<file path="config.mk">
export PLATFORM = asap7
export DESIGN_NAME = vga_frame_reader_flat
export DESIGN_NICKNAME = d
export VERILOG_FILES = /design/src/rtl/vga_frame_reader_if.sv /design/src/rtl/vga_frame_reader.sv /design/src/flat_wrapper.sv
export SDC_FILE = /design/constraint.sdc
export NUM_CORES = 1
export LEC_CHECK = 0
export ABC_AREA = 1
export ABC_CLOCK_PERIOD_IN_PS = 510
export BUFFER_PORTS_ARGS = -buffer_cell BUFx4_ASAP7_75t_R
export CAP_MARGIN = 20
export CORE_MARGIN = 2
export CORE_UTILIZATION = 55
export CORNER = WC
export DETAILED_ROUTE_END_ITERATION = 8
export PLACE_DENSITY = 0.78
export REMOVE_ABC_BUFFERS = 1
export SLEW_MARGIN = 20
export SYNTH_ARGS = -nofsm -noshare
export SYNTH_HDL_FRONTEND = slang
export SYNTH_SLANG_ARGS = --single-unit
export TNS_END_PERCENT = 30
</file>
<file path="constraint.sdc">
# times in ps, capacitances in fF
create_clock -name clk -period 510 [get_ports clk]
set_input_delay 102 -clock clk [delete_from_list [all_inputs] [get_ports clk]]
set_output_delay 102 -clock clk [all_outputs]
set_load 1 [all_outputs]
</file>
<file path="src/rtl/vga_frame_reader_if.sv">
// Bundle between the VGA frame reader, the frame buffer's display read port
// and the VGA connector.
interface vga_frame_reader_if;
  logic [15:0] fb_addr;
  logic        fb_re;
  logic [11:0] fb_rdata;
  logic [3:0]  vga_r;
  logic [3:0]  vga_g;
  logic [3:0]  vga_b;
  logic        vga_hs;
  logic        vga_vs;
  logic        in_vblank;
  logic        frame_start;

  // Reader side: issues reads, drives the monitor.
  modport master (
    output fb_addr, fb_re, vga_r, vga_g, vga_b, vga_hs, vga_vs, in_vblank, frame_start,
    input  fb_rdata
  );

  // Frame buffer / monitor side.
  modport slave (
    input  fb_addr, fb_re, vga_r, vga_g, vga_b, vga_hs, vga_vs, in_vblank, frame_start,
    output fb_rdata
  );
endinterface

</file>
<file path="src/rtl/vga_frame_reader.sv">
// VGA frame reader: generates 640x480@60 timing and shows the 256x192 frame
// buffer as a centred, pixel-doubled window. Border and blanking are black.
// Two-stage per-pixel pipeline: stage A (div_cnt==0) issues the buffer read,
// stage B (div_cnt==1) captures the returned colour together with sync/blank
// so all monitor outputs stay aligned.
module vga_frame_reader #(
  parameter int CLK_DIV = 4,
  parameter int H_VIS   = 640,
  parameter int H_FP    = 16,
  parameter int H_SYNC  = 96,
  parameter int H_BP    = 48,
  parameter int V_VIS   = 480,
  parameter int V_FP    = 10,
  parameter int V_SYNC  = 2,
  parameter int V_BP    = 33,
  parameter int WIN_X0  = 64,
  parameter int WIN_Y0  = 48,
  parameter int SRC_W   = 256,
  parameter int SRC_H   = 192
) (
  input  logic              clk,
  input  logic              rst,
  vga_frame_reader_if.master bus
);

  localparam int H_TOT = H_VIS + H_FP + H_SYNC + H_BP;
  localparam int V_TOT = V_VIS + V_FP + V_SYNC + V_BP;
  localparam int DIV_W = $clog2(CLK_DIV);

  localparam logic [DIV_W-1:0] DIV_LAST = DIV_W'(CLK_DIV - 1);
  localparam logic [DIV_W-1:0] DIV_B    = DIV_W'(1);
  localparam logic [9:0] H_LAST = 10'(H_TOT - 1);
  localparam logic [9:0] V_LAST = 10'(V_TOT - 1);
  localparam logic [9:0] WX0    = 10'(WIN_X0);
  localparam logic [9:0] WX1    = 10'(WIN_X0 + 2 * SRC_W);
  localparam logic [9:0] WY0    = 10'(WIN_Y0);
  localparam logic [9:0] WY1    = 10'(WIN_Y0 + 2 * SRC_H);
  localparam logic [9:0] HS0    = 10'(H_VIS + H_FP);
  localparam logic [9:0] HS1    = 10'(H_VIS + H_FP + H_SYNC);
  localparam logic [9:0] VS0    = 10'(V_VIS + V_FP);
  localparam logic [9:0] VS1    = 10'(V_VIS + V_FP + V_SYNC);
  localparam logic [9:0] VVIS   = 10'(V_VIS);

  // Window offsets halved give the source column/row ({row, col} address).
  function automatic logic [15:0] pack_addr(input logic [9:0] h_off, input logic [9:0] v_off);
    return {8'(v_off >> 1), 8'(h_off >> 1)};
  endfunction

  logic [DIV_W-1:0] div_cnt_q, div_cnt_d;
  logic [9:0]       h_cnt_q, h_cnt_d;
  logic [9:0]       v_cnt_q, v_cnt_d;
  logic             frame_start_q, frame_start_d;
  logic [15:0]      fb_addr_p0_q, fb_addr_p0_d;
  logic             fb_re_p0_q, fb_re_p0_d;
  logic             win_p0_q, win_p0_d;
  logic [11:0]      rgb_p1_q, rgb_p1_d;
  logic             hs_p1_q, hs_p1_d;
  logic             vs_p1_q, vs_p1_d;
  logic             blank_p1_q, blank_p1_d;

  logic       tick, adv, stage_b, win;
  logic [9:0] h_off, v_off;

  // Pixel divider and screen position counters.
  always_comb begin
    tick    = (div_cnt_q == '0);
    adv     = (div_cnt_q == DIV_LAST);
    stage_b = (div_cnt_q == DIV_B);
    div_cnt_d = adv ? '0 : div_cnt_q + DIV_W'(1);
    h_cnt_d   = h_cnt_q;
    v_cnt_d   = v_cnt_q;
    if (adv) begin
      if (h_cnt_q == H_LAST) begin
        h_cnt_d = '0;
        v_cnt_d = (v_cnt_q == V_LAST) ? '0 : v_cnt_q + 10'd1;
      end else begin
        h_cnt_d = h_cnt_q + 10'd1;
      end
    end
    frame_start_d = adv && (h_cnt_q == H_LAST) && (v_cnt_q == V_LAST);
  end

  // Stage A: window test and buffer read request on the pixel tick.
  always_comb begin
    win   = (h_cnt_q >= WX0) && (h_cnt_q < WX1) && (v_cnt_q >= WY0) && (v_cnt_q < WY1);
    h_off = h_cnt_q - WX0;
    v_off = v_cnt_q - WY0;
    fb_re_p0_d   = tick && win;
    fb_addr_p0_d = (tick && win) ? pack_addr(h_off, v_off) : fb_addr_p0_q;
    win_p0_d     = tick ? win : win_p0_q;
  end

  // Stage B: capture colour (or black) with sync and blank from the same h/v.
  always_comb begin
    rgb_p1_d   = rgb_p1_q;
    hs_p1_d    = hs_p1_q;
    vs_p1_d    = vs_p1_q;
    blank_p1_d = blank_p1_q;
    if (stage_b) begin
      rgb_p1_d   = win_p0_q ? bus.fb_rdata : 12'h000;
      hs_p1_d    = ~((h_cnt_q >= HS0) && (h_cnt_q < HS1));
      vs_p1_d    = ~((v_cnt_q >= VS0) && (v_cnt_q < VS1));
      blank_p1_d = (v_cnt_q >= VVIS);
    end
  end

  // All state clears immediately on reset; a pixel in flight is dropped.
  always_ff @(posedge clk or posedge rst) begin
    if (rst) begin
      div_cnt_q     <= '0;
      h_cnt_q       <= '0;
      v_cnt_q       <= '0;
      frame_start_q <= 1'b0;
      fb_addr_p0_q  <= '0;
      fb_re_p0_q    <= 1'b0;
      win_p0_q      <= 1'b0;
      rgb_p1_q      <= '0;
      hs_p1_q       <= 1'b1;
      vs_p1_q       <= 1'b1;
      blank_p1_q    <= 1'b0;
    end else begin
      div_cnt_q     <= div_cnt_d;
      h_cnt_q       <= h_cnt_d;
      v_cnt_q       <= v_cnt_d;
      frame_start_q <= frame_start_d;
      fb_addr_p0_q  <= fb_addr_p0_d;
      fb_re_p0_q    <= fb_re_p0_d;
      win_p0_q      <= win_p0_d;
      rgb_p1_q      <= rgb_p1_d;
      hs_p1_q       <= hs_p1_d;
      vs_p1_q       <= vs_p1_d;
      blank_p1_q    <= blank_p1_d;
    end
  end

  assign bus.fb_addr     = fb_addr_p0_q;
  assign bus.fb_re       = fb_re_p0_q;
  assign bus.vga_r       = rgb_p1_q[11:8];
  assign bus.vga_g       = rgb_p1_q[7:4];
  assign bus.vga_b       = rgb_p1_q[3:0];
  assign bus.vga_hs      = hs_p1_q;
  assign bus.vga_vs      = vs_p1_q;
  assign bus.in_vblank   = blank_p1_q;
  assign bus.frame_start = frame_start_q;

endmodule

</file>
<file path="src/flat_wrapper.sv">
// flat-port wrapper written by rule: the top's interface ports become plain ports
module vga_frame_reader_flat 
#(
  parameter int CLK_DIV = 4,
  parameter int H_VIS   = 640,
  parameter int H_FP    = 16,
  parameter int H_SYNC  = 96,
  parameter int H_BP    = 48,
  parameter int V_VIS   = 480,
  parameter int V_FP    = 10,
  parameter int V_SYNC  = 2,
  parameter int V_BP    = 33,
  parameter int WIN_X0  = 64,
  parameter int WIN_Y0  = 48,
  parameter int SRC_W   = 256,
  parameter int SRC_H   = 192
)
  (clk, rst, bus_fb_addr, bus_fb_re, bus_vga_r, bus_vga_g, bus_vga_b, bus_vga_hs, bus_vga_vs, bus_in_vblank, bus_frame_start, bus_fb_rdata);
  vga_frame_reader_if bus_i ();
  input  logic clk;
  input  logic rst;
  output wire logic [$bits(bus_i.fb_addr)-1:0] bus_fb_addr;
  output wire logic [$bits(bus_i.fb_re)-1:0] bus_fb_re;
  output wire logic [$bits(bus_i.vga_r)-1:0] bus_vga_r;
  output wire logic [$bits(bus_i.vga_g)-1:0] bus_vga_g;
  output wire logic [$bits(bus_i.vga_b)-1:0] bus_vga_b;
  output wire logic [$bits(bus_i.vga_hs)-1:0] bus_vga_hs;
  output wire logic [$bits(bus_i.vga_vs)-1:0] bus_vga_vs;
  output wire logic [$bits(bus_i.in_vblank)-1:0] bus_in_vblank;
  output wire logic [$bits(bus_i.frame_start)-1:0] bus_frame_start;
  input wire logic [$bits(bus_i.fb_rdata)-1:0] bus_fb_rdata;
  assign bus_fb_addr = bus_i.fb_addr;
  assign bus_fb_re = bus_i.fb_re;
  assign bus_vga_r = bus_i.vga_r;
  assign bus_vga_g = bus_i.vga_g;
  assign bus_vga_b = bus_i.vga_b;
  assign bus_vga_hs = bus_i.vga_hs;
  assign bus_vga_vs = bus_i.vga_vs;
  assign bus_in_vblank = bus_i.in_vblank;
  assign bus_frame_start = bus_i.frame_start;
  assign bus_i.fb_rdata = bus_fb_rdata;
  vga_frame_reader #(.CLK_DIV(CLK_DIV), .H_VIS(H_VIS), .H_FP(H_FP), .H_SYNC(H_SYNC), .H_BP(H_BP), .V_VIS(V_VIS), .V_FP(V_FP), .V_SYNC(V_SYNC), .V_BP(V_BP), .WIN_X0(WIN_X0), .WIN_Y0(WIN_Y0), .SRC_W(SRC_W), .SRC_H(SRC_H)) u_core (.clk(clk), .rst(rst), .bus(bus_i));
endmodule
</file>
<file path="asap7_excerpts/config.mk">
# Some lines of asap7/config.mk
# The design's config.mk overrides what is set with ?=.
export DONT_USE_CELLS          = *x1p*_ASAP7* *xp*_ASAP7*
export DONT_USE_CELLS          += SDF* ICG*
export MIN_ROUTING_LAYER       ?= M2
export MIN_CLK_ROUTING_LAYER   ?= M4
export MAX_ROUTING_LAYER       ?= M7
</file>
<file path="asap7_excerpts/tech.lef">
# Some lines of asap7/lef/asap7_tech_1x_201209.lef
LAYER M1
  TYPE ROUTING ;
  DIRECTION VERTICAL ;
  PITCH 0.036 ;
  WIDTH 0.018 ;
END M1
LAYER M2
  TYPE ROUTING ;
  DIRECTION HORIZONTAL ;
  WIDTH 0.018 ;
  PITCH 0.045 0.036 ;
END M2
LAYER M3
  TYPE ROUTING ;
  DIRECTION VERTICAL ;
  PITCH 0.036 ;
  WIDTH 0.018 ;
END M3
LAYER M4
  TYPE ROUTING ;
  DIRECTION HORIZONTAL ;
  PITCH 0.048 ;
  WIDTH 0.024 ;
END M4
LAYER M5
  TYPE ROUTING ;
  DIRECTION VERTICAL ;
  PITCH 0.048 ;
  WIDTH 0.024 ;
END M5
LAYER M6
  TYPE ROUTING ;
  DIRECTION HORIZONTAL ;
  PITCH 0.064 ;
  WIDTH 0.032 ;
END M6
LAYER M7
  TYPE ROUTING ;
  DIRECTION VERTICAL ;
  PITCH 0.064 ;
  WIDTH 0.032 ;
  TYPE ROUTING ;
  DIRECTION VERTICAL ;
END M7
# Some lines of asap7/lef/asap7sc7p5t_28_R_1x_220121a.lef
SITE asap7sc7p5t
  CLASS CORE ;
  SIZE 0.054 BY 0.270 ;
END asap7sc7p5t
</file>
<file path="asap7_excerpts/setRC.tcl">
# Some lines of asap7/setRC.tcl
# kohm/um and fF/um, for estimates until the routed wires are extracted.
set_layer_rc -layer M2 -resistance 4.62311E-02 -capacitance 1.84542E-01
set_layer_rc -layer M3 -resistance 3.63251E-02 -capacitance 1.53955E-01
set_layer_rc -layer M4 -resistance 2.03083E-02 -capacitance 1.89434E-01
set_layer_rc -layer M5 -resistance 1.93005E-02 -capacitance 1.71593E-01
set_layer_rc -layer M6 -resistance 1.18619E-02 -capacitance 1.76146E-01
set_layer_rc -layer M7 -resistance 1.25311E-02 -capacitance 1.47030E-01
set_wire_rc -signal -resistance 3.23151E-02 -capacitance 1.73323E-01
set_wire_rc -clock -resistance 5.13971E-02 -capacitance 1.44549E-01
</file>
<file path="asap7_excerpts/cells.lib">
/* Excerpt of the cell library that the flow read, with its values unchanged. It holds, for a
   selection of cell families, the type with the most total area after synthesis of the first run.
   It also covers part of the worst setup path after layout of the first run. Some of that path's
   arcs have their delay table, in full. Units and nominal conditions, the same in each file, are
   given once. Everything else is left out. */
/* asap7/lib/NLDM/asap7sc7p5t_INVBUF_RVT_SS_nldm_220122.lib.gz */
library (asap7sc7p5t_INVBUF_RVT_SS_nldm_211120) {
  delay_model : table_lookup;
  capacitive_load_unit (1,ff);
  leakage_power_unit : "1pW";
  time_unit : "1ps";
  voltage_unit : "1V";
  input_threshold_pct_fall : 50;
  input_threshold_pct_rise : 50;
  nom_temperature : 100;
  nom_voltage : 0.63;
  output_threshold_pct_fall : 50;
  output_threshold_pct_rise : 50;
  slew_lower_threshold_pct_fall : 10;
  slew_lower_threshold_pct_rise : 10;
  slew_upper_threshold_pct_fall : 90;
  slew_upper_threshold_pct_rise : 90;
  operating_conditions (PVT_0P63V_100C) {
    process : 1;
    temperature : 100;
    voltage : 0.63;
  }
  lu_table_template (delay_template_7x7_x1) {
    variable_1 : input_net_transition;
    variable_2 : total_output_net_capacitance;
  }
  cell (INVx1_ASAP7_75t_R) {
    area : 0.04374;
    leakage_power () {
      value : 707.158;
    }
    pin (Y) {
      direction : output;
      function : "!A";
    }
    pin (A) {
      direction : input;
      capacitance : 0.578766;
    }
  }
  cell (INVx3_ASAP7_75t_R) {
    area : 0.0729;
    pin (Y) {
      direction : output;
      function : "!A";
      timing () {
        related_pin : "A";
        timing_sense : negative_unate;
        timing_type : combinational;
        cell_rise (delay_template_7x7_x1) {
          index_1 ("5, 10, 20, 40, 80, 160, 320");
          index_2 ("1.44, 2.88, 5.76, 11.52, 23.04, 46.08, 92.16");
          values ( \
            "7.89883, 11.0951, 17.2875, 29.6614, 54.2702, 103.538, 201.881", \
            "9.6285, 12.7958, 19.0848, 31.4124, 56.0521, 105.197, 203.59", \
            "12.6526, 16.4988, 22.6516, 35.0887, 59.7013, 108.839, 207.188", \
            "16.6741, 22.0196, 30.0672, 42.6919, 67.225, 116.441, 214.339", \
            "21.7425, 29.1648, 40.5314, 56.9898, 82.3563, 130.745, 229.26", \
            "28.1855, 38.4913, 54.226, 77.2966, 110.864, 160.448, 259.1", \
            "36.462, 50.1739, 71.7124, 103.946, 150.707, 218.588, 320.473" \
          );
        }
      }
    }
    pin (A) {
      direction : input;
      capacitance : 1.64217;
    }
  }
}
/* asap7/lib/NLDM/asap7sc7p5t_OA_RVT_SS_nldm_211120.lib.gz */
library (asap7sc7p5t_OA_RVT_SS_nldm_211120) {
  cell (OAI21x1_ASAP7_75t_R) {
    area : 0.11664;
    leakage_power () {
      value : 1909.21;
    }
    pin (Y) {
      direction : output;
      function : "(!A1 * !A2) + (!B)";
    }
    pin (A1) {
      direction : input;
      capacitance : 1.02824;
    }
    pin (A2) {
      direction : input;
      capacitance : 0.874367;
    }
    pin (B) {
      direction : input;
      capacitance : 1.16756;
    }
  }
}
/* asap7/lib/NLDM/asap7sc7p5t_SEQ_RVT_SS_nldm_220123.lib */
library (asap7sc7p5t_SEQ_RVT_SS_nldm_220123) {
  cell (DFFASRHQNx1_ASAP7_75t_R) {
    area : 0.37908;
    leakage_power () {
      value : 4004.39;
    }
    pin (QN) {
      direction : output;
      function : "IQN";
    }
    pin (CLK) {
      direction : input;
      capacitance : 0.433982;
    }
    pin (D) {
      direction : input;
      capacitance : 0.527811;
    }
    pin (RESETN) {
      direction : input;
      capacitance : 0.704025;
    }
    pin (SETN) {
      direction : input;
      capacitance : 1.02641;
    }
    ff (IQN,IQNN) {
      clear : "!SETN";
      clocked_on : "CLK";
      next_state : "!D";
      preset : "!RESETN";
    }
  }
}
/* asap7/lib/NLDM/asap7sc7p5t_SIMPLE_RVT_SS_nldm_211120.lib.gz */
library (asap7sc7p5t_SIMPLE_RVT_SS_nldm_211120) {
  lu_table_template (delay_template_7x7_x1) {
    variable_1 : input_net_transition;
    variable_2 : total_output_net_capacitance;
  }
  cell (NAND3x1_ASAP7_75t_R) {
    area : 0.16038;
    leakage_power () {
      value : 1108.92;
    }
    pin (Y) {
      direction : output;
      function : "(!A) + (!B) + (!C)";
    }
    pin (A) {
      direction : input;
      capacitance : 1.2053;
    }
    pin (B) {
      direction : input;
      capacitance : 1.17111;
    }
    pin (C) {
      direction : input;
      capacitance : 1.11928;
    }
  }
  cell (NOR2x1_ASAP7_75t_R) {
    area : 0.08748;
    pin (Y) {
      direction : output;
      function : "(!A * !B)";
      timing () {
        related_pin : "A";
        timing_sense : negative_unate;
        timing_type : combinational;
        cell_fall (delay_template_7x7_x1) {
          index_1 ("5, 10, 20, 40, 80, 160, 320");
          index_2 ("0.72, 1.44, 2.88, 5.76, 11.52, 23.04, 46.08");
          values ( \
            "12.0386, 15.6286, 22.8026, 36.8278, 64.767, 120.513, 231.886", \
            "13.7228, 17.4208, 24.5666, 38.6405, 66.4963, 122.243, 233.643", \
            "17.4058, 21.118, 28.2535, 42.3532, 70.3399, 125.952, 237.205", \
            "23.6587, 28.3449, 35.9602, 49.8647, 77.89, 133.478, 244.721", \
            "32.5823, 38.8807, 49.1963, 65.5221, 93.3472, 148.663, 259.699", \
            "45.3184, 54.0087, 68.5181, 90.6727, 124.382, 180.645, 290.304", \
            "63.9678, 75.7201, 95.4401, 126.185, 173.026, 242.659, 353.637" \
          );
        }
      }
    }
    pin (A) {
      direction : input;
      capacitance : 0.940205;
    }
    pin (B) {
      direction : input;
      capacitance : 0.955654;
    }
  }
}
</file>
-- Yosys cells after proc, flatten, opt, wreduce, memory -nomap -nowiden
Index checks and enable logic that the tools add are counted.
- input port bits: 14
- register bits: 56
- output and inout bits: 33
- order comparisons: 9
- reductions and logical operators: 10
- bitwise operators: 2
- multiplexer cells: 4
- equality and inequality tests: 4
- $add $sub $neg: 5
- operators with widths (cell ; count):
    $add A10 B1 Y10 const B ; 2
    $eq A10 B10 Y1 const B ; 2
    $ge A10 B9 Y1 const B ; 2
    $lt A10 B10 Y1 const B ; 2
    $lt A10 B9 Y1 const B ; 2
    $mux W10 ; 2
    $mux W12 ; 1
    $ge A10 B10 Y1 const B ; 1
    $ge A10 B6 Y1 const B ; 1
    $ge A10 B7 Y1 const B ; 1
    $sub A9 B6 Y9 const B ; 1
    $sub A9 B7 Y9 const B ; 1
    $logic_and A1 B1 Y1 ; 8
    $add A2 B1 Y2 const B ; 1
    $eq A2 B1 Y1 const B ; 1
    $eq A2 B2 Y1 const B ; 1
    $logic_not A2 Y1 ; 1
    $mux W2 ; 1
    $not A1 Y1 ; 2
    $reduce_and A2 Y1 ; 1

-- Logic depth before layout (Yosys ltp)
Gate-level depths: netlist of the first run.
- depth in word-level cells: 5
- depth in mapped cells: 9
- depth with buffers taken out: 7

-- Least setup slack after synthesis of the first run
No wires, ideal clock.
- kind: register to register
- start point: register u_core.h_cnt_q[6]
- end point: register u_core.fb_addr_p0_q[10], in the netlist u_core.bus.fb_addr[10]
- arrival time: 359.3 ps
- buffers on the path: 1
- setup slack: 114.9 ps
- clock period less this slack: 395.1 ps
- setup time: 35.7 ps
- required time: 474.3 ps
- stages on the path, launching flop included: 7
- cells stage by stage: DFFASRHQNx1 NAND2x1 NOR2x1 XOR2x2 BUFx6f NAND3x1 NAND2x2
- cells in the longest elaborated chain, start to end: 5
- RTL lines (element ; line ; text):
    start, declared ; vga_frame_reader.sv:50 ; logic [9:0] h_cnt_q, h_cnt_d;
    start signal, assigned ; vga_frame_reader.sv:123 ; h_cnt_q <= h_cnt_d;
    $ge A10 B7 Y1 / $lt A10 B10 Y1 (equally long branches) ; vga_frame_reader.sv:85 ; win = (h_cnt_q >= WX0) && (h_cnt_q < WX1) && (v_cnt_q >= WY0) && (v_cnt_q < WY1);
    $logic_and A1 B1 Y1 * (3 in series) ; vga_frame_reader.sv:85 ;
    $logic_and A1 B1 Y1 * ; vga_frame_reader.sv:89 ; fb_addr_p0_d = (tick && win) ? pack_addr(h_off, v_off) : fb_addr_p0_q;
    end signal, assigned ; vga_frame_reader.sv:126 ; fb_addr_p0_q <= fb_addr_p0_d;
    end, declared ; vga_frame_reader.sv:53 ; logic [15:0] fb_addr_p0_q, fb_addr_p0_d;
Mark *: on every way between the ends. The rest lies on a longest branch, timed or not.
A chain may end at the register's enable or synchronous reset.

-- Worst setup path in the final report of the first run
- start point: register u_core.h_cnt_q[8]
- end point: register u_core.fb_addr_p0_q[3], in the netlist u_core.bus.fb_addr[3]
The elaborated chain is that of the path after synthesis.

-- The excerpt's cells in the synthesized netlist of the first run
- cells by type (library cell ; count ; area (sq um)):
    DFFASRHQNx1 ; 56 ; 21.228
    OAI21x1 ; 32 ; 3.732
    NAND3x1 ; 23 ; 3.689
    INVx1 ; 63 ; 2.756
    NOR2x1 ; 29 ; 2.537
    INVx3 ; 2 ; 0.146
    other types (24) ; 142 ; 15.936
    all cells ; 347 ; 50.024

-- Slew, load and delay along the final worst setup path of the first run
Loads are pin plus wire capacitance. Wire resistance can move a delay away from a plain table lookup.
- kind: register to register
- clock arrival at the launching flip-flop: 85.4 ps
- arcs (library cell ; arc ; edge in and out ; input wire delay (ps) ; input transition (ps) ; load capacitance (fF) ; cell delay (ps)):
    DFFASRHQNx1 ; CLK to QN ; rise to fall ; 0.0 ; 70.7 ; 6.61 ; 149.9
    INVx3 ; A to Y ; fall to rise ; 0.6 ; 97.5 ; 1.51 ; 23.5
    NOR2x1 ; A to Y ; rise to fall ; 0.0 ; 29.6 ; 0.90 ; 21.4
    XOR2x2 ; A to Y ; fall to rise ; 0.1 ; 21.3 ; 17.48 ; 106.2
    BUFx2 ; A to Y ; rise to rise ; 0.8 ; 138.5 ; 5.99 ; 73.3
    NAND3x1 ; C to Y ; rise to fall ; 0.5 ; 51.9 ; 2.13 ; 28.3
    NAND2x2 ; B to Y ; fall to rise ; 0.2 ; 55.3 ; 0.57 ; 21.9
- arrival time: 512.2 ps
- required time: 567.8 ps
- setup slack: 55.6 ps

==> results of run 1 <==
-- cells in the final DEF, fill, tap and decap left out, types with 3 or more instances in the layout --
cell type	netlist	layout
INVx1	63	62
NOR2x2	5	5
NOR3x1	5	5
BUFx2	4	13
DFFASRHQNx1	56	56
AND3x1	16	16
AOI21x1	5	5
TIEHIx1	1	56
BUFx4	0	46
OAI21x1	32	32
AND4x1	3	3
NAND2x1	32	32
AO21x1	14	14
NAND2x2	11	11
NOR2x1	29	29
NAND3x1	23	23
AND2x2	10	10
XOR2x2	16	16
-- area by class of cell --
cell class | count | area, um^2
clock buffers | 7 | 0.714
fillers | 485 | 28.3
inverters | 67 | 3.09
multi-input cells | 207 | 23.6
flip-flops and latches | 56 | 21.2
well taps | 68 | 1.98
tie cells | 56 | 2.45
repair buffers | 55 | 5.37
-- registers in the layout (all words and copies together), names as in the netlist --
register and count:
u_core.bus.fb_addr 16, u_core.bus.fb_re 1, u_core.bus.frame_start 1, u_core.bus.in_vblank 1, u_core.bus.vga_hs 1, u_core.bus.vga_vs 1
u_core.div_cnt_q 2, u_core.h_cnt_q 10, u_core.rgb_p1_q 12, u_core.v_cnt_q 10, u_core.win_p0_q 1
-- cells by family after synthesis --
family	Yosys count	share of synthesized area
AO/OA/AOI/OAI	53	0.117
XOR/XNOR	16	0.0513
buffers and inverters	83	0.103
flip-flops	56	0.424
other	1	0.000874
AND/OR/NAND/NOR	138	0.303
-- where the power goes --
part,internal [mW],leakage [nW],switching [mW],total [mW]
Combinational,0.00207,566,0.00471,0.00735
Clock,0.0183,11.3,0.0292,0.0475
Sequential,0.0572,107,0,0.0574
Total,0.0776,684,0.0339,0.112
-- metrics by stage --
stage	power (mW)	hold slack [ps]	instances	setup slack (ps)	cell area, um^2
floorplan	0.0636	79.6	386	61.6	50.3
global placement	0.0666	83.2	509	73.5	57.7
detailed placement	0.0666	83.6	509	67.4	57.7
CTS	0.113	50.9	516	53.4	58.4
global route	0.117	48.2	516	39.9	58.4
finish	0.112	49.8	516	55.6	58.4
-- how the worst max path moves through the flow --
stage                      start                     to  slack [ps]
3_3_place_gp   u_core.h_cnt_q[8]  u_core.bus.fb_addr[3]          74
4_1_cts        u_core.h_cnt_q[8]  u_core.bus.fb_addr[3]          53
2_1_floorplan                rst      u_core.bus.vga_hs          62
5_1_grt        u_core.h_cnt_q[8]  u_core.bus.fb_addr[3]          40
6_report       u_core.h_cnt_q[8]  u_core.bus.fb_addr[3]          56
3_5_place_dp   u_core.h_cnt_q[8]  u_core.bus.fb_addr[3]          67
-- metal layers --
metal / wire (um) / track usage / up-vias
M7: 0 / 0 / -
M5: 16 / 0.0125 / 0
M4: 55 / 0.0116 / 18
M1: - / - / 1210
M6: 0 / 0 / 0
M2: 354 / 0.137 / 1708
M3: 432 / 0.125 / 139
==> results_dict.tcl, run 1 <==
set metrics [dict create \
    run_status "completed" \
    clk_pin_slew_ps 71 \
    period_minus_slack_ps 454 \
    gp_congestion 0.543 \
    r2r-end "u_core.bus.fb_addr[3]" \
    fp.dieW_um 13.5 \
    yosys-top-cells-area "DFFASRHQNx1 42%, OAI21x1 7.5%, NAND3x1 7.4%, NAND2x1 5.6%, INVx1 5.5%" \
    critical_path_class "reg2reg" \
    initial_core_util 0.577 \
    fmax_mhz 2200 \
    crit_cells 6 \
    startpoint_type "register" \
    synth_warnings 1 \
    cts-buffers-inserted 5 \
    reg2reg_setup_slack_ps 56 \
    grt_pass1_wl_um 1450 \
    powerDensity_nw_per_um2 1920 \
    post_cts_resized 0 \
    yosysMostFrequentCell "INVx1" \
    num_vias 3075 \
    syn_to_final_growth_pct 16.8 \
    drtAntennaViolNets 0 \
    reg2reg_depth 6 \
    drv_slew 0 \
    synth.distinct_cells 30 \
    ioPinCount 47 \
    critical_path.max_stage_delay_ps 150 \
    drive_gt1_frac 0.248 \
    grt_use_total 0.0593 \
    synth_top_cell_by_area "DFFASRHQNx1" \
    cp.arrival_ps 512 \
    final_util 0.673 \
    slowest_stage "DFFASRHQNx1" \
    fin_crit_sh 0.891 \
    drt_iter0_drc 62 \
    grt_remaining_overflow 0 \
    worstReg2RegStart "u_core.h_cnt_q[8]" \
    cts_tree "done" \
    ys_seq_elements 56 \
    avgSynthCellArea_um2 0.144 \
    cts-root-buf "BUFx2" \
    rsz0062_at_grt "no" \
    drv_cap 0 \
    setup_violations 0 \
    htreeDepth 2 \
    nets 462 \
    core_um2 86.8 \
    dieArea_um2 183 \
    ir_drop_v 0.00110 \
    dpl.hpwl_um 698 \
    clock_path_buffers 2 \
    ys_seq_area_frac 0.424 \
    yosys.area.top_type_share 0.424 \
    synth_ff_type "DFFASRHQNx1" \
    synth_area_um2 50.0 \
    numClockSinks 56 \
    hp-class "in2async" \
    clk_latency_ps 87 \
    cts_setup_buffers 0 \
    die_y_um 13.5 \
    async_flop_share 1.00 \
    wl_per_cell_um 1.66 \
    path_delay_family "flip-flops" \
    worst_pin_slew_ps 193 \
    diodes 0 \
    setup_tns_ps 0 \
    cp_max_fo 13 \
    drcViolationCount 0 \
    postCtsHoldBufs 0 \
    wl_um 858 \
    grt_max_degree 25 \
    power.leakage_nw 684 \
    synth_cells 347 \
    timing_hold_violations_final 0 \
    crit_required_ps 568 \
    grt_pass1_vias 3012 \
    io_buffers 46 \
    finalClockSkew_ps 11.0 \
    detail_route.first_pass.iterations 2 \
    netlist_top_cells_count "63 x INVx1, 56 x DFFASRHQNx1, 32 x NAND2x1, 32 x OAI21x1, 29 x NOR2x1" \
    relSlewSlack 0.396 \
    end_kind "register" \
    crit_chain "INVx3 -> NOR2x1 -> XOR2x2 -> BUFx2 -> NAND3x1 -> NAND2x2" \
    avgViaCountPerCell 5.96 \
    row_count 34 \
    cp_num_buf_inv 2 \
]
Note: power is estimated with default switching activity, not from simulation.
==> inputs of run 2 (changes only) <==
- ABC_AREA: 1 -> default
- CTS_CLUSTER_SIZE: default -> 14
- PLACE_DENSITY: 0.78 -> 0.79
- SKIP_CTS_REPAIR_TIMING: default -> 1
==> results_dict.tcl, run 2 <==
set metrics [dict create \
    run_status "completed" \
    ioPinCount 47 \
    relSlewSlack 0.386 \
    end_kind "register" \
    detail_route.first_pass.iterations 2 \
    worstSetupEndpoint "u_core.v_cnt_q[5]" \
    grt_use_total 0.0559 \
    hp-class "in2async" \
    critical_path_class "reg2reg" \
    finalClockSkew_ps 9.21 \
    syn_to_final_growth_pct 23.3 \
    fin_cells 430 \
    synth_top_cell_by_area "DFFASRHQNx1" \
    fin_crit_sh 0.976 \
    dpl.hpwl_um 535 \
    timing_hold_violations_final 0 \
    largest_reg_flops 16 \
    avgSynthCellArea_um2 0.151 \
    io_buffers 46 \
    rsz0062_at_grt "no" \
    crit_required_ps 570 \
    cp_max_fo 14 \
    cts-buffers-inserted 5 \
    cp.arrival_ps 558 \
    row_count 30 \
    avgViaCountPerCell 5.90 \
    reg2reg_depth 5 \
    synth_area_um2 39.7 \
    ff_latch_area_um2 21.2 \
    cts_tree "done" \
    htreeDepth 2 \
    fp.dieW_um 12.5 \
    drv_slew 0 \
    cts-root-buf "BUFx2" \
    crit_start "u_core.h_cnt_q[0]" \
    reg2reg_setup_slack_ps 12 \
    worstReg2RegStart "u_core.h_cnt_q[0]" \
    grt_remaining_overflow 0 \
    powerDensity_nw_per_um2 2230 \
    fillers 372 \
    yosys-top-cells-area "DFFASRHQNx1 54%, INVx1 5.2%, AND3x1 4.6%, XOR2x2 4.4%, OA21x2 3.9%" \
    multi_input_area_um2 15.1 \
    synth_warnings 1 \
    drt_iter0_drc 62 \
    power.leakage_nw 610 \
    grt_pass1_vias 2348 \
    synth.distinct_cells 31 \
    final_cell_mix "56 x DFFASRHQNx1, 56 x TIEHIx1, 46 x INVx1, 46 x BUFx4, 21 x AND3x1" \
    clk_latency_ps 86 \
    diodes 0 \
    clk_pin_slew_ps 69 \
    yosys.area.top_type_share 0.535 \
    hold_slack_ps 59.4 \
    die_y_um 12.5 \
    dp_cells 423 \
    core_um2 68.2 \
    wl_um 698 \
    yosysMostFrequentCell "DFFASRHQNx1" \
    grt_pass1_wl_um 1130 \
    fmax_mhz 2010 \
    synth_cells 262 \
    gp_congestion 0.554 \
    num_vias 2535 \
    dieArea_um2 156 \
    nets 384 \
    async_flop_share 1.00 \
    drcViolationCount 0 \
    synth_ff_type "DFFASRHQNx1" \
    ir_drop_v 0.000837 \
    worst_pin_slew_ps 197 \
    ys_seq_area_frac 0.535 \
    drtAntennaViolNets 0 \
    clock_path_buffers 2 \
    netlist_top_cells_count "56 x DFFASRHQNx1, 47 x INVx1, 21 x AND3x1" \
    drv_cap 0 \
    numClockSinks 56 \
    setup_violations 0 \
    r2r-end "u_core.v_cnt_q[5]" \
    ys_seq_elements 56 \
    startpoint_type "register" \
    grt_max_degree 42 \
    wl_per_cell_um 1.62 \
    initial_core_util 0.581 \
    period_minus_slack_ps 498 \
    drive_gt1_frac 0.319 \
]
[run 2: cell count changes after synthesis, moves of 15 or more]
cell	previous run	this run
OAI21x1	32	8
OA21x2	0	15
INVx1	63	47
NAND3x1	23	0
NAND2x1	32	15
NOR2x1	29	4
[run 2: report_power, final]
group	total, mW	internal [mW]	switching, mW
clock	0.0446	0.0159	0.0287
combinational	0.00704	0.00193	0.00461
sequential	0.0574	0.0572	0
total	0.109	0.0751	0.0333
[run 2: worst max-delay path, cell delays in order (launching register included)]
cell and delay [ps]:
DFFASRHQNx1 121, OR5x2 102, OR3x2 74, OR2x6 59
OR4x1 63, XOR2x2 52
[run 2: area by class of cell]
type,instances,share of cell area
clock buffers,7,0.0131
inverters,47,0.0426
repair buffers,59,0.116
multi-input cells,145,0.308
tie cells,56,0.0501
flip-flops and latches,56,0.434
well taps,60,0.0358
[run 2: stage by stage]
step           setup TNS, ps  setup WS (ps)   util  area (um^2)  power (mW)
5_1_grt                    0          0.642  0.716         48.9       0.113
4_1_cts                    0           11.4  0.716         48.9       0.110
3_5_place_dp               0           28.0  0.707         48.2      0.0663
6_report                   0           12.2  0.716         48.9       0.109
2_1_floorplan           -255          -28.3      -         40.8      0.0635
3_3_place_gp               0           33.2  0.707         48.2      0.0663
[run 2: routing by layer]
layer	GRT usage	up-vias	wire length (um)	share of wire
M2	0.130	1398	273	0.39
M6	0	0	0	0
M5	0.0163	0	19	0.027
M3	0.111	119	340	0.49
M1	-	996	-	-
M4	0.0161	22	65	0.093
M7	0	-	0	0
[run 2: how the worst min path moves through the flow]
stage / startpoint / endpoint / slack, ps / cells past startpoint
floorplan: u_core.bus.fb_addr[14] / u_core.bus.fb_addr[14] / 80 / 1
global placement: u_core.bus.fb_addr[14] / u_core.bus.fb_addr[14] / 83 / 1
detailed placement: u_core.bus.fb_addr[14] / u_core.bus.fb_addr[14] / 84 / 1
CTS: rst / u_core.rgb_p1_q[3] / 60 / 2
global route: bus_fb_rdata[9] / u_core.rgb_p1_q[9] / 55 / 3
finish: rst / u_core.rgb_p1_q[3] / 59 / 2
[run 2: cell families after synthesis]
| group | synth area share |
|---|---|
| DFF | 0.535 |
| xor gates and xnor gates | 0.0647 |
| and+or+nand+nor | 0.191 |
| AOI/OAI and AO/OA | 0.124 |
| buffers and inverters | 0.0838 |
| other | 0.00110 |
==> inputs of run 3 (changes only) <==
- CORE_MARGIN: 2 -> 1.5
- TNS_END_PERCENT: 30 -> default
==> results_dict.tcl, run 3 (synthesized netlist as in run 2, its figures left out) <==
set metrics [dict create \
    run_status "completed" \
    num_vias 2607 \
    drtAntennaViolNets 0 \
    cts-root-buf "BUFx2" \
    diodes 0 \
    fin_cells 436 \
    ir_drop_v 0.000856 \
    drcViolationCount 0 \
    cts-buffers-inserted 5 \
    die_y_um 11.5 \
    relSlewSlack 0.388 \
    powerDensity_nw_per_um2 2270 \
    crit_required_ps 572 \
    drv_slew 0 \
    io_buffers 46 \
    numClockSinks 56 \
    dieArea_um2 132 \
    fin_crit_sh 0.977 \
    core_um2 71.0 \
    setup_violations 0 \
    startpoint_type "register" \
    crit_chain "OR5x2 -> OR3x2 -> OR2x6 -> OR4x1 -> XOR2x2" \
    ioPinCount 47 \
    clk_pin_slew_ps 75 \
    htreeDepth 2 \
    end_kind "register" \
    row_count 31 \
    grt_max_degree 25 \
    nets 387 \
    fillers 380 \
    period_minus_slack_ps 498 \
    path_delay_family "simple AND/OR/NAND/NOR gates" \
    finalClockSkew_ps 9.88 \
    fp.dieW_um 11.5 \
    final_cell_mix "56 x DFFASRHQNx1, 56 x TIEHIx1, 46 x INVx1, 46 x BUFx4, 21 x AND3x1" \
    dp_cells 427 \
    rsz0062_at_grt "no" \
    largest_reg_flops 16 \
    grt_remaining_overflow 0 \
    gp_congestion 0.519 \
    wl_um 699 \
    avgViaCountPerCell 5.98 \
    clock_path_buffers 2 \
    critical_path.max_stage_delay_ps 119 \
    timing_hold_violations_final 0 \
    hp-class "in2async" \
    clk_latency_ps 88 \
    worst_pin_slew_ps 196 \
    grt_pass1_vias 2335 \
    drt_iter0_drc 81 \
    dpl.hpwl_um 534 \
    hold_slack_ps 28.7 \
    detail_route.first_pass.iterations 3 \
    grt_use_total 0.0659 \
    power.leakage_nw 615 \
    critical_path_class "reg2reg" \
    cp.arrival_ps 560 \
    wl_per_cell_um 1.60 \
    initial_core_util 0.559 \
    fmax_mhz 2010 \
    cp_max_fo 14 \
    grt_pass1_wl_um 1160 \
    cts_tree "done" \
    syn_to_final_growth_pct 24.2 \
    drive_gt1_frac 0.326 \
    slowest_stage "DFFASRHQNx1" \
    drv_cap 0 \
    cp_num_buf_inv 0 \
]
-- run 3: cell count changes in the layout (fill, tap and decap cells not counted) --
cell,change
BUFx2,+3
INVx3,+1
-- run 3: per-stage QoR --
stage | area [um^2] | total power, mW | utilization | setup TNS, ps | worst slack, ps
final | 49.2 | 0.112 | 0.694 | 0 | 11.9
after floorplan | 40.8 | 0.0635 | - | -255 | -28.3
after CTS | 49.2 | 0.112 | 0.693 | 0 | 7.13
after global routing | 49.2 | 0.116 | 0.694 | 0 | 4.44
after detailed placement | 48.4 | 0.0665 | 0.683 | 0 | 19.7
after global placement | 48.4 | 0.0664 | 0.683 | 0 | 27.6
-- run 3: final timing paths --
path                                         from                     end  slack [ps]  depth (start not counted)
hold / removal                                rst      u_core.rgb_p1_q[7]          29                          2
min in group clk                  bus_fb_rdata[0]      u_core.rgb_p1_q[0]          58                          3
hold reg to reg            u_core.bus.fb_addr[14]  u_core.bus.fb_addr[14]          81                          1
setup reg to reg                u_core.h_cnt_q[0]       u_core.v_cnt_q[5]          12                          5
max in group asynchronous                     rst  u_core.bus.frame_start         341                          3
setup / recovery                u_core.h_cnt_q[0]       u_core.v_cnt_q[5]          12                          5
-- run 3: power breakdown --
group          switching (mW)  total [mW]  internal, mW
clock network          0.0306      0.0473        0.0166
logic                 0.00466     0.00716       0.00201
registers                   0      0.0574        0.0573
total                  0.0353       0.112        0.0759
-- run 3: final cells by class --
class                      instances  area [um^2]  area share
sequential                        56         21.2       0.431
multi-input combinational        145         15.1       0.306
timing repair buffer              62         5.89       0.120
tie                               56         2.45      0.0497
inverter                          47         2.08      0.0423
tap                               62         1.81      0.0367
clock buffer                       7        0.642      0.0130
clock inverter                     1       0.0729     0.00148
-- run 3: metal layers --
layer	track usage	routed length, um
M2	0.159	284
M3	0.128	345
M4	0.0200	53
M5	0.0154	15
M6	0	0
M7	0	0
